## src/rtl/noc_flit_packetizer_pkg.sv

```systemverilog
// Shared types for the injection-side packetizer: flit labels, FSM states,
// flit layout at the default mesh geometry, and head-flit encode/decode helpers.
package noc_flit_packetizer_pkg;

    localparam int DEF_MESH_SIZE_X   = 9;
    localparam int DEF_MESH_SIZE_Y   = 5;
    localparam int DEF_VC_NUM        = 2;
    localparam int DEF_MAX_PKT_WORDS = 8;

    localparam int DEST_X_W    = (DEF_MESH_SIZE_X > 1) ? $clog2(DEF_MESH_SIZE_X) : 1;
    localparam int DEST_Y_W    = (DEF_MESH_SIZE_Y > 1) ? $clog2(DEF_MESH_SIZE_Y) : 1;
    localparam int PAYLOAD_W   = 64;
    localparam int VC_W        = (DEF_VC_NUM > 1) ? $clog2(DEF_VC_NUM) : 1;
    localparam int LEN_W       = $clog2(DEF_MAX_PKT_WORDS + 1);
    localparam int ADDR_W      = DEST_X_W + DEST_Y_W;
    localparam int FLIT_DATA_W = 2 * ADDR_W + PAYLOAD_W;
    localparam int FLIT_W      = 2 + VC_W + FLIT_DATA_W;

    typedef enum logic [1:0] {
        LBL_HEAD     = 2'd0,
        LBL_BODY     = 2'd1,
        LBL_TAIL     = 2'd2,
        LBL_HEADTAIL = 2'd3
    } flit_label_t;

    typedef enum logic [1:0] {
        IDLE = 2'd0,
        HEAD = 2'd1,
        BODY = 2'd2,
        DROP = 2'd3
    } packetizer_state_t;

    typedef struct packed {
        flit_label_t             label;
        logic [VC_W-1:0]         vc_id;
        logic [FLIT_DATA_W-1:0]  data;
    } flit_t;

    function automatic flit_t encode_head_flit(
        input logic [DEST_X_W-1:0]  x,
        input logic [DEST_Y_W-1:0]  y,
        input logic [ADDR_W-1:0]    src,
        input logic [PAYLOAD_W-1:0] word,
        input flit_label_t          label,
        input logic [VC_W-1:0]      vc
    );
        flit_t f;
        f.label = label;
        f.vc_id = vc;
        f.data  = {x, y, src, word};
        return f;
    endfunction

    function automatic logic [ADDR_W-1:0] decode_packet_destination(input flit_t f);
        return f.data[FLIT_DATA_W-1 -: ADDR_W];
    endfunction

    function automatic logic [ADDR_W-1:0] decode_packet_source(input flit_t f);
        return f.data[FLIT_DATA_W-ADDR_W-1 -: ADDR_W];
    endfunction

endpackage

```

## src/rtl/noc_flit_packetizer_credit.sv

```systemverilog
// Per-VC credit counter: starts full, saturates at BUFFER_DEPTH and flags any
// credit return that would push it past the router buffer depth.
module noc_credit_counter #(
    parameter  int BUFFER_DEPTH = 4,
    localparam int CNT_BITS     = $clog2(BUFFER_DEPTH + 1)
) (
    input  logic                clk,
    input  logic                rst,
    input  logic                inc_i,
    input  logic                dec_i,
    output logic [CNT_BITS-1:0] count_o,
    output logic                nonzero_o,
    output logic                ovf_o
);

    logic [CNT_BITS-1:0] count_q;
    logic [CNT_BITS-1:0] count_d;

    // Next count; a matched inc/dec pair cancels out
    always_comb begin
        count_d = count_q;
        ovf_o   = 1'b0;
        if (inc_i && !dec_i) begin
            if (count_q == CNT_BITS'(BUFFER_DEPTH)) begin
                ovf_o = 1'b1;
            end else begin
                count_d = count_q + CNT_BITS'(1);
            end
        end else if (dec_i && !inc_i && (count_q != {CNT_BITS{1'b0}})) begin
            count_d = count_q - CNT_BITS'(1);
        end else begin
            count_d = count_q;
        end
    end

    // Counter register
    always_ff @(posedge clk) begin
        if (rst) begin
            count_q <= CNT_BITS'(BUFFER_DEPTH);
        end else begin
            count_q <= count_d;
        end
    end

    assign count_o   = count_q;
    assign nonzero_o = (count_q != {CNT_BITS{1'b0}});

endmodule

```

## src/rtl/noc_flit_packetizer.sv

```systemverilog
// Network-interface packetizer: turns a header plus payload words into a
// HEAD/BODY/TAIL (or HEADTAIL) flit train on one credit-gated, round-robin VC.
module noc_flit_packetizer
    import noc_flit_packetizer_pkg::*;
#(
    parameter  int VC_NUM             = 2,
    parameter  int BUFFER_DEPTH       = 4,
    parameter  int MAX_PKT_WORDS      = 8,
    parameter  int PAYLOAD_DATA_WIDTH = 64,
    parameter  int MESH_SIZE_X        = 9,
    parameter  int MESH_SIZE_Y        = 5,
    parameter  int NODE_X             = 0,
    parameter  int NODE_Y             = 0,
    localparam int VC_BITS   = (VC_NUM > 1) ? $clog2(VC_NUM) : 1,
    localparam int LEN_BITS  = $clog2(MAX_PKT_WORDS + 1),
    localparam int DX_BITS   = (MESH_SIZE_X > 1) ? $clog2(MESH_SIZE_X) : 1,
    localparam int DY_BITS   = (MESH_SIZE_Y > 1) ? $clog2(MESH_SIZE_Y) : 1,
    localparam int HDR_BITS  = 2 * (DX_BITS + DY_BITS),
    localparam int FLIT_BITS = 2 + VC_BITS + HDR_BITS + PAYLOAD_DATA_WIDTH
) (
    input  logic                          clk,
    input  logic                          rst,
    input  logic                          hdr_valid_i,
    output logic                          hdr_ready_o,
    input  logic [DX_BITS-1:0]            hdr_x_dest_i,
    input  logic [DY_BITS-1:0]            hdr_y_dest_i,
    input  logic [LEN_BITS-1:0]           hdr_len_i,
    input  logic                          data_valid_i,
    output logic                          data_ready_o,
    input  logic [PAYLOAD_DATA_WIDTH-1:0] data_i,
    output logic                          flit_valid_o,
    output logic [FLIT_BITS-1:0]          flit_o,
    input  logic [VC_NUM-1:0]             credit_i,
    output logic                          busy_o,
    output logic                          err_bad_hdr_o,
    output logic                          err_credit_ovf_o
);

    localparam int CNT_BITS = $clog2(BUFFER_DEPTH + 1);

    packetizer_state_t      state_q, state_d;
    logic [VC_BITS-1:0]     vc_q, vc_d;
    logic [VC_BITS-1:0]     rr_ptr_q, rr_ptr_d;
    logic [LEN_BITS-1:0]    rem_q, rem_d;
    logic [DX_BITS-1:0]     dest_x_q, dest_x_d;
    logic [DY_BITS-1:0]     dest_y_q, dest_y_d;
    logic                   flit_valid_q, flit_valid_d;
    logic [FLIT_BITS-1:0]   flit_q, flit_d;
    logic                   err_bad_hdr_q, err_bad_hdr_d;
    logic                   err_ovf_q, err_ovf_d;

    logic [CNT_BITS-1:0]    credit_count_s [VC_NUM];
    logic [VC_NUM-1:0]      credit_nz_s;
    logic [VC_NUM-1:0]      credit_ovf_s;
    logic [VC_NUM-1:0]      credit_dec_s;
    logic [VC_BITS-1:0]     vc_pick_s;
    logic                   vc_found_s;
    logic                   bad_hdr_s;
    flit_label_t            label_s;

    for (genvar v = 0; v < VC_NUM; v++) begin : g_credit
        noc_credit_counter #(.BUFFER_DEPTH(BUFFER_DEPTH)) u_cnt (
            .clk       (clk),
            .rst       (rst),
            .inc_i     (credit_i[v]),
            .dec_i     (credit_dec_s[v]),
            .count_o   (credit_count_s[v]),
            .nonzero_o (credit_nz_s[v]),
            .ovf_o     (credit_ovf_s[v])
        );
    end

    assign bad_hdr_s = (int'(hdr_x_dest_i) >= MESH_SIZE_X) || (int'(hdr_y_dest_i) >= MESH_SIZE_Y) ||
                       (hdr_len_i == {LEN_BITS{1'b0}}) || (int'(hdr_len_i) > MAX_PKT_WORDS);

    // First VC with credit scanning up from rr_ptr with wrap; rr_ptr itself if none
    always_comb begin
        logic [VC_BITS-1:0] idx;
        vc_pick_s  = rr_ptr_q;
        vc_found_s = 1'b0;
        for (int i = 0; i < VC_NUM; i++) begin
            idx = VC_BITS'((int'(rr_ptr_q) + i) % VC_NUM);
            if (!vc_found_s && (credit_count_s[idx] != {CNT_BITS{1'b0}})) begin
                vc_pick_s  = idx;
                vc_found_s = 1'b1;
            end else begin
                vc_found_s = vc_found_s;
            end
        end
    end

    // Packet FSM: header latch, word acceptance, flit assembly, drop handling
    always_comb begin
        state_d       = state_q;
        vc_d          = vc_q;
        rr_ptr_d      = rr_ptr_q;
        rem_d         = rem_q;
        dest_x_d      = dest_x_q;
        dest_y_d      = dest_y_q;
        flit_valid_d  = 1'b0;
        flit_d        = flit_q;
        err_bad_hdr_d = 1'b0;
        err_ovf_d     = err_ovf_q | (|credit_ovf_s);
        hdr_ready_o   = 1'b0;
        data_ready_o  = 1'b0;
        credit_dec_s  = {VC_NUM{1'b0}};
        label_s       = LBL_BODY;
        case (state_q)
            IDLE: begin
                hdr_ready_o = 1'b1;
                if (hdr_valid_i) begin
                    dest_x_d      = hdr_x_dest_i;
                    dest_y_d      = hdr_y_dest_i;
                    rem_d         = hdr_len_i;
                    vc_d          = vc_pick_s;
                    err_bad_hdr_d = bad_hdr_s;
                    state_d       = bad_hdr_s ? DROP : HEAD;
                end else begin
                    state_d = IDLE;
                end
            end
            HEAD, BODY: begin
                data_ready_o = credit_nz_s[vc_q];
                if (data_valid_i && credit_nz_s[vc_q]) begin
                    credit_dec_s[vc_q] = 1'b1;
                    flit_valid_d       = 1'b1;
                    rem_d              = rem_q - LEN_BITS'(1);
                    if (rem_q == LEN_BITS'(1)) begin
                        label_s  = (state_q == HEAD) ? LBL_HEADTAIL : LBL_TAIL;
                        state_d  = IDLE;
                        rr_ptr_d = VC_BITS'((int'(vc_q) + 1) % VC_NUM);
                    end else begin
                        label_s = (state_q == HEAD) ? LBL_HEAD : LBL_BODY;
                        state_d = BODY;
                    end
                    if (state_q == HEAD) begin
                        flit_d = {label_s, vc_q, dest_x_q, dest_y_q,
                                  DX_BITS'(NODE_X), DY_BITS'(NODE_Y), data_i};
                    end else begin
                        flit_d = {label_s, vc_q, {HDR_BITS{1'b0}}, data_i};
                    end
                end else begin
                    state_d = state_q;
                end
            end
            DROP: begin
                if (rem_q == {LEN_BITS{1'b0}}) begin
                    state_d = IDLE;
                end else begin
                    data_ready_o = 1'b1;
                    if (data_valid_i) begin
                        rem_d   = rem_q - LEN_BITS'(1);
                        state_d = (rem_q == LEN_BITS'(1)) ? IDLE : DROP;
                    end else begin
                        state_d = DROP;
                    end
                end
            end
            default: begin
                state_d = IDLE;
            end
        endcase
    end

    // State and output registers
    always_ff @(posedge clk) begin
        if (rst) begin
            state_q       <= IDLE;
            vc_q          <= {VC_BITS{1'b0}};
            rr_ptr_q      <= {VC_BITS{1'b0}};
            rem_q         <= {LEN_BITS{1'b0}};
            dest_x_q      <= {DX_BITS{1'b0}};
            dest_y_q      <= {DY_BITS{1'b0}};
            flit_valid_q  <= 1'b0;
            flit_q        <= {FLIT_BITS{1'b0}};
            err_bad_hdr_q <= 1'b0;
            err_ovf_q     <= 1'b0;
        end else begin
            state_q       <= state_d;
            vc_q          <= vc_d;
            rr_ptr_q      <= rr_ptr_d;
            rem_q         <= rem_d;
            dest_x_q      <= dest_x_d;
            dest_y_q      <= dest_y_d;
            flit_valid_q  <= flit_valid_d;
            flit_q        <= flit_d;
            err_bad_hdr_q <= err_bad_hdr_d;
            err_ovf_q     <= err_ovf_d;
        end
    end

    assign flit_valid_o     = flit_valid_q;
    assign flit_o           = flit_q;
    assign busy_o           = (state_q != IDLE);
    assign err_bad_hdr_o    = err_bad_hdr_q;
    assign err_credit_ovf_o = err_ovf_q;

endmodule

```

## config.mk

```make
export PLATFORM = asap7
export DESIGN_NAME = noc_flit_packetizer
export DESIGN_NICKNAME = d
export VERILOG_FILES = /design/src/rtl/noc_flit_packetizer_pkg.sv /design/src/rtl/noc_flit_packetizer_credit.sv /design/src/rtl/noc_flit_packetizer.sv
export SDC_FILE = /design/constraint.sdc
export NUM_CORES = 1
export LEC_CHECK = 0
export BUFFER_PORTS_ARGS = -buffer_cell BUFx4_ASAP7_75t_R
export CORE_ASPECT_RATIO = 1.4
export CORE_MARGIN = 1
export CORE_UTILIZATION = 38
export CORNER = BC
export CTS_CLUSTER_DIAMETER = 50
export DETAILED_ROUTE_END_ITERATION = 8
export PLACE_DENSITY_LB_ADDON = 0.05
export SETUP_SLACK_MARGIN = 15.0
export SLEW_MARGIN = 40
export SYNTH_ARGS = -nofsm -noshare
export SYNTH_HDL_FRONTEND = slang
export SYNTH_SLANG_ARGS = --single-unit
```

## constraint.sdc

```tcl
# times in ps, capacitances in fF
create_clock -name clk -period 270 [get_ports clk]
set_input_delay 27 -clock clk [delete_from_list [all_inputs] [get_ports clk]]
set_output_delay 27 -clock clk [all_outputs]
set_load 3 [all_outputs]
```

==> results.cfg, run 1 <==
[outcome]
status = completed

[cts]
cts.path.max_buffers = 2
cts_tree = built
clkTransAtPathRegs_ps = 23
clk_latency_ps = 50
cts_buffers = 9
htree_levels = 3
clock-sinks = 98
cts_root_buf = BUFx4

[sta]
fin_skew_ps = 3.523
setup_ws_ps = 24.16
fin_crit_sh_pct = 91.05
worst_pin_slew_ps = 97.58
timing.setup.tns_ps = 0
finalHoldViolCount = 0
slew_headroom_pct = 69.51
setup_viol = 0
max_clock_freq_ghz = 4.068
rsz0062_at_grt = false
period_needed_ps = 245.8
maxSlewViolCount = 0

[critical_path]
critPathSlowestCell = DFFHQNx2
r2r-start = vc_q$_SDFFE_PP0P_
rrSetupSlack_ps = 30
crit_end = data_ready_o
cp_max_fo = 35
start_kind = flip-flop
critPathMaxStageDelay_ps = 50
endpoint_kind = output port
crit_arrival_ps = 219
critPathRequiredTime_ps = 243
rr_endpoint = g_credit[0].u_cnt.count_o[2]$_SDFFE_PP1P_
ff2ff_path_depth = 8
path_cells = AND4x1 -> AOI211x1 -> BUFx12 -> OR2x2 -> BUFx4
worst-setup-path-type = flip-flop to output port
crit_start = vc_q$_SDFFE_PP0P_

[final_layout]
drive_gt1_share_pct = 52.22
finalNetCount = 799
antenna_cells = 0
syn_to_final_growth_pct = 39.41
layout.cells.non_filler = 834
n_fill_cell = 901
design_area_um2 = 89.07

[logic_synthesis]
yosysTopAreaCell = DFFHQNx1
synth_area_leaders = DFFHQNx1 (45%), OA211x2 (14%), AO21x1 (11%)
syn_inst = 499
yosys.area.top_type_share_pct = 44.73
yosys_warnings = 1
netlist_area_um2 = 63.89
synth_ff_type = DFFHQNx1
yosysSeqAreaShare_pct = 44.73
async_flop_share_pct = 0
syn_avg_cell_area_um2 = 0.1280
synth_cell_types = 34
ys_ff_latch = 98

[route]
post_drt_wl_per_cell_um = 1.914
ant_nets = 0
drtIter0Drc = 119
avgViaCountPerCell = 6.324
num_vias = 5274
drt_drc_violations_left = 0
wl_um = 1596
first_pass_iters = 3

[global_route]
grtUsageTotal_pct = 8.529
grt_max_degree = 75
gr-total-overflow = 0
grt_pass1_vias = 5194
grt_pass1_wl_um = 2465

[min_path]
hold_start = hdr_y_dest_i[2]
hold_class = input pin to flip-flop

[place]
dpl-instance-area_um2 = 81.05
dpl_worst_slack_ps = 28.60
hpwl_um = 1106
dp.cells = 737
place_congestion = 0.5303
port_buffers = 160

[floorplan]
rows = 56
fp.coreArea_um2 = 164.9
dieArea_um2 = 224.7
die_h_um = 17.34
die_w_um = 12.96
pin_count = 168
start_util_pct = 38.74

[power]
p_per_area_nw_per_um2 = 31950
p_leak_nw = 56.44
ir_drop_mv = 10.98

[job]
maxCapViolations = 0
==> cell usage after synthesis (6+ instances only) <==
cell type	n
AND2x2	7
AND3x1	10
AO21x1	77
BUFx2	39
BUFx3	10
DFFHQNx1	98
INVx1	92
NAND2x1	18
OA211x2	76
OA21x2	9
OAI22x1	7
OR3x1	6
==> flip-flops by register name (all words and copies together), names as in the netlist <==
name	count
state_q	2
dest_x_q	4
err_bad_hdr_o	1
vc_q	1
flit_o	74
dest_y_q	3
flit_valid_o	1
rr_ptr_q	1
rem_q	4
g_credit.u_cnt.count_o	6
err_credit_ovf_o	1
==> worst min-delay path by stage <==
stage,endpoint,slack [ps],cells past startpoint
after detailed placement,flit_o[71]$_SDFFE_PP0P_,36,1
after global routing,dest_y_q[2]$_SDFFE_PP0P_,0.2,2
after CTS,flit_o[49]$_SDFFE_PP0P_,0.09,2
after floorplan,flit_o[71]$_SDFFE_PP0P_,35,1
final,dest_y_q[2]$_SDFFE_PP0P_,3,2
after global placement,flit_o[77]$_SDFFE_PP0P_,36,1
==> per-stage QoR <==
step | power [W] | hold WS (ps) | utilization, %
finish | 0.002845 | 2.649 | 54.00
global route | 0.002942 | 0.1819 | 54.00
CTS | 0.002839 | 0.08872 | 53.30
detailed placement | 0.002466 | 35.70 | 49.14
global placement | 0.002461 | 35.62 | 49.14
floorplan | 0.002108 | 34.54 | -
==> layer usage <==
layer,track usage [%],wire (um),up-vias
M1,-,-,2108
M2,17.39,560,2734
M3,17.81,798,318
M4,2.024,132,112
M5,4.332,105,2
M6,0,0,0
M7,0,0,-
==> timing repair <==
action	in CTS	in global routing
cloned	1	0
hold buffers	65	6
endpoints found under the hold margin	68	6
resized for setup	4	2
endpoints found under the setup margin	1	1
setup buffers	1	8
==> critical path: cells and delay by family (launching register included) <==
family                 cells  cell delay, ps
AND/OR/NAND/NOR            2              51
flip-flops                 1              50
buffers and inverters      2              50
AO/OA/AOI/OAI              1              16
==> power breakdown <==
group,switching [W],internal (W)
clock network,0.000209,0.000131
registers,0.0000791,0.000868
logic,0.000734,0.000824
==> cell type report <==
type	instances	area (um^2)	share of cell area, %
Tie cell	7	0.3062	0.3438
Inverter	93	4.082	4.583
Tap cell	112	3.266	3.667
Clock buffer	11	1.268	1.424
Clock inverter	5	0.5540	0.6220
Sequential cell	98	28.62	32.13
Multi-Input combinational cell	258	27.53	30.91
Timing Repair Buffer	250	23.44	26.32
==> cell usage in the layout, fill, tap and decap left out, types with 6 or more instances in the layout <==
cell type / Yosys / layout
INVx1: 92 / 92
BUFx2: 39 / 71
BUFx4: 0 / 170
OA211x2: 76 / 76
AND3x1: 10 / 10
DFFHQNx1: 98 / 95
OA21x2: 9 / 9
TIELOx1: 1 / 7
AO21x1: 77 / 77
BUFx3: 10 / 15
AND2x2: 7 / 7
OR3x1: 6 / 6
OAI22x1: 7 / 7
NAND2x1: 18 / 17
==> cell families (layout without fill, tap and decap cells) <==
logic type | after synthesis | after routing | synth area share, %
buffers and inverters | 142 | 359 | 12.21
AOI/OAI and AO/OA | 188 | 188 | 31.54
xor gates and xnor gates | 8 | 8 | 2.031
other | 1 | 7 | 0.06846
and+or+nand+nor | 60 | 60 | 8.900
adders and majority gates | 2 | 2 | 0.5249
DFF | 98 | 98 | 44.73
Note: power is estimated with default switching activity, not from simulation.
==> run 2, diff against run 1 <==
--- a/config.mk
+++ b/config.mk
@@ -13,6 +13,7 @@
 export CTS_CLUSTER_DIAMETER = 50
 export DETAILED_ROUTE_END_ITERATION = 8
 export PLACE_DENSITY_LB_ADDON = 0.05
+export REMOVE_ABC_BUFFERS = 1
 export SETUP_SLACK_MARGIN = 15.0
 export SLEW_MARGIN = 40
 export SYNTH_ARGS = -nofsm -noshare
==> run 2 against run 1 <==
Against the previous run:
- hold slack about the same
- combinational power about the same
- sequential share of layout area down 0.25 points
- critical path depth up 3
- critical endpoint is now g_credit[0].u_cnt.count_o[2]$_SDFFE_PP1P_
==> results.cfg, run 2 (same netlist as run 1, synthesis figures left out) <==
[critical_path]
critPathMaxStageDelay_ps = 53
worst-setup-path-type = flip-flop to flip-flop
path_common_cell = NAND2x1
endpoint_kind = flip-flop
critPathSlowestCell = DFFHQNx2
start_kind = flip-flop
crit_arrival_ps = 283
rrSetupSlack_ps = 23
path_cells = AND4x1 -> OR4x1 -> NAND2x1 -> FAx1 -> AND5x1 -> AO32x1 -> XOR2x2 -> NAND2x1
cp_max_fo = 5
critPathRequiredTime_ps = 306

[place]
hpwl_um = 1102
port_buffers = 160
place_congestion = 0.5285

[global_route]
grt_pass1_vias = 4825
gr-total-overflow = 0
grt_max_degree = 65
grtUsageTotal_pct = 8.124
grt_pass1_wl_um = 2372

[power]
clkPwrFrac_pct = 16.4
ir_drop_mv = 11.94
p_per_area_nw_per_um2 = 33100
p_comb_share_pct = 51.4
internal-power_w = 0.001968
seqPwrFrac_pct = 32.2
p_leak_nw = 57.23
switchingPower_w = 0.001003
switching_share_pct = 33.76

[sta]
finalHoldViolCount = 0
whs_ps = 2.660
maxSlewViolCount = 0
slew_headroom_pct = 58.82
max_clock_freq_ghz = 4.045
fin_crit_sh_pct = 91.56
timing.setup.tns_ps = 0
setup_viol = 0
rsz0062_at_grt = false
period_needed_ps = 247.2
worst_pin_slew_ps = 131.8
fin_skew_ps = 3.687

[route]
dr_wl_m4_um = 131
avgViaCountPerCell = 6.334
num_vias = 5251
drt_drc_violations_left = 0
dr_wl_m3_um = 744
post_drt_wl_per_cell_um = 1.865
wl_um = 1546
drtIter0Drc = 75
ant_nets = 0
first_pass_iters = 4
wl_m2_um = 583

[cts]
clkTransAtPathRegs_ps = 23
htree_levels = 3
clock-sinks = 98
cts.path.max_buffers = 2
cts_buffers = 9
clk_latency_ps = 49
cts_tree = built
cts_root_buf = BUFx4

[floorplan]
fp.coreArea_um2 = 164.9
pin_count = 168
start_util_pct = 38.74
die_h_um = 17.34
die_w_um = 12.96
dieArea_um2 = 224.7
rows = 56

[final_layout]
layout_commonest_cell = BUFx4
largest_reg_flops = 74
drive_gt1_share_pct = 51.88
final_cell_mix = BUFx4 (169), DFFHQNx1 (95), INVx1 (92)
antenna_cells = 0
syn_to_final_growth_pct = 40.51
finalNetCount = 794

[min_path]
hold_class = input pin to flip-flop

[job]
maxCapViolations = 0

[outcome]
status = completed
[run 2: path summary, 6_finish.rpt]
check,from,to,cells after the start
setup / recovery,g_credit[0].u_cnt.count_o[1]$_SDFFE_PP0P_,g_credit[0].u_cnt.count_o[2]$_SDFFE_PP1P_,8
hold / removal,data_i[13],flit_o[13]$_SDFFE_PP0P_,2
setup reg to reg,g_credit[0].u_cnt.count_o[1]$_SDFFE_PP0P_,g_credit[0].u_cnt.count_o[2]$_SDFFE_PP1P_,8
hold reg to reg,flit_o[72]$_SDFFE_PP0P_,flit_o[72]$_SDFFE_PP0P_,1
[run 2: final cells by class]
type / instances / area (um^2)
tie cells: 7 / 0.3062
clock inverters: 1 / 0.3208
flip-flops and latches: 98 / 28.62
inverters: 93 / 4.082
clock buffers: 15 / 2.814
multi-input cells: 258 / 27.53
repair buffers: 245 / 22.83
fillers: 887 / 75.16
well taps: 112 / 3.266
[run 2: power by group through the flow]
stage / clock, W / sequential [W] / combinational, W
floorplan: 0 / 0.000981 / 0.00108
global placement: 0 / 0.000981 / 0.00148
detailed placement: 0 / 0.000983 / 0.00149
CTS: 0.000492 / 0.000958 / 0.00151
global route: 0.000507 / 0.000964 / 0.00160
finish: 0.000487 / 0.000956 / 0.00153
[run 2: metrics by stage]
| stage | instance area [um^2] | setup WS (ps) | power, W | util [%] | instances |
|---|---|---|---|---|---|
| 3_3_place_gp | 81.02 | 28.25 | 0.002462 | 49.12 | 738 |
| 2_1_floorplan | 60.43 | -322.3 | 0.002060 | - | 456 |
| 3_5_place_dp | 81.02 | 24.51 | 0.002470 | 49.12 | 738 |
| 4_1_cts | 86.31 | 19.08 | 0.002959 | 52.33 | 783 |
| 6_report | 89.77 | 22.78 | 0.002971 | 54.43 | 829 |
| 5_1_grt | 89.77 | 15.63 | 0.003071 | 54.43 | 829 |
[run 2: what timing repair did]
action | 4_1_cts | 5_1_grt
gates resized for setup | 2 | 1
endpoints found under the setup margin | 1 | 2
hold buffers | 28 | 40
hold endpoints to repair | 31 | 40
setup buffers | 1 | 6
[run 2: worst max-delay path: cells and delay by family (launching register included)]
kind	cells	cell delay, ps
compound gates	1	21
xor+xnor	1	20
fa+ha+maj	1	25
flops	1	53
simple gates	5	114
[run 2: metal layers]
metal  track usage (%)  part of all wire, %  vias to the layer above
M7                   0                    0                        -
M6                   0                    0                        0
M5               3.706                  5.6                        0
M4               2.490                  8.5                      100
M3               15.55                   48                      305
M2               18.20                   38                     2747
M1                   -                    -                     2099
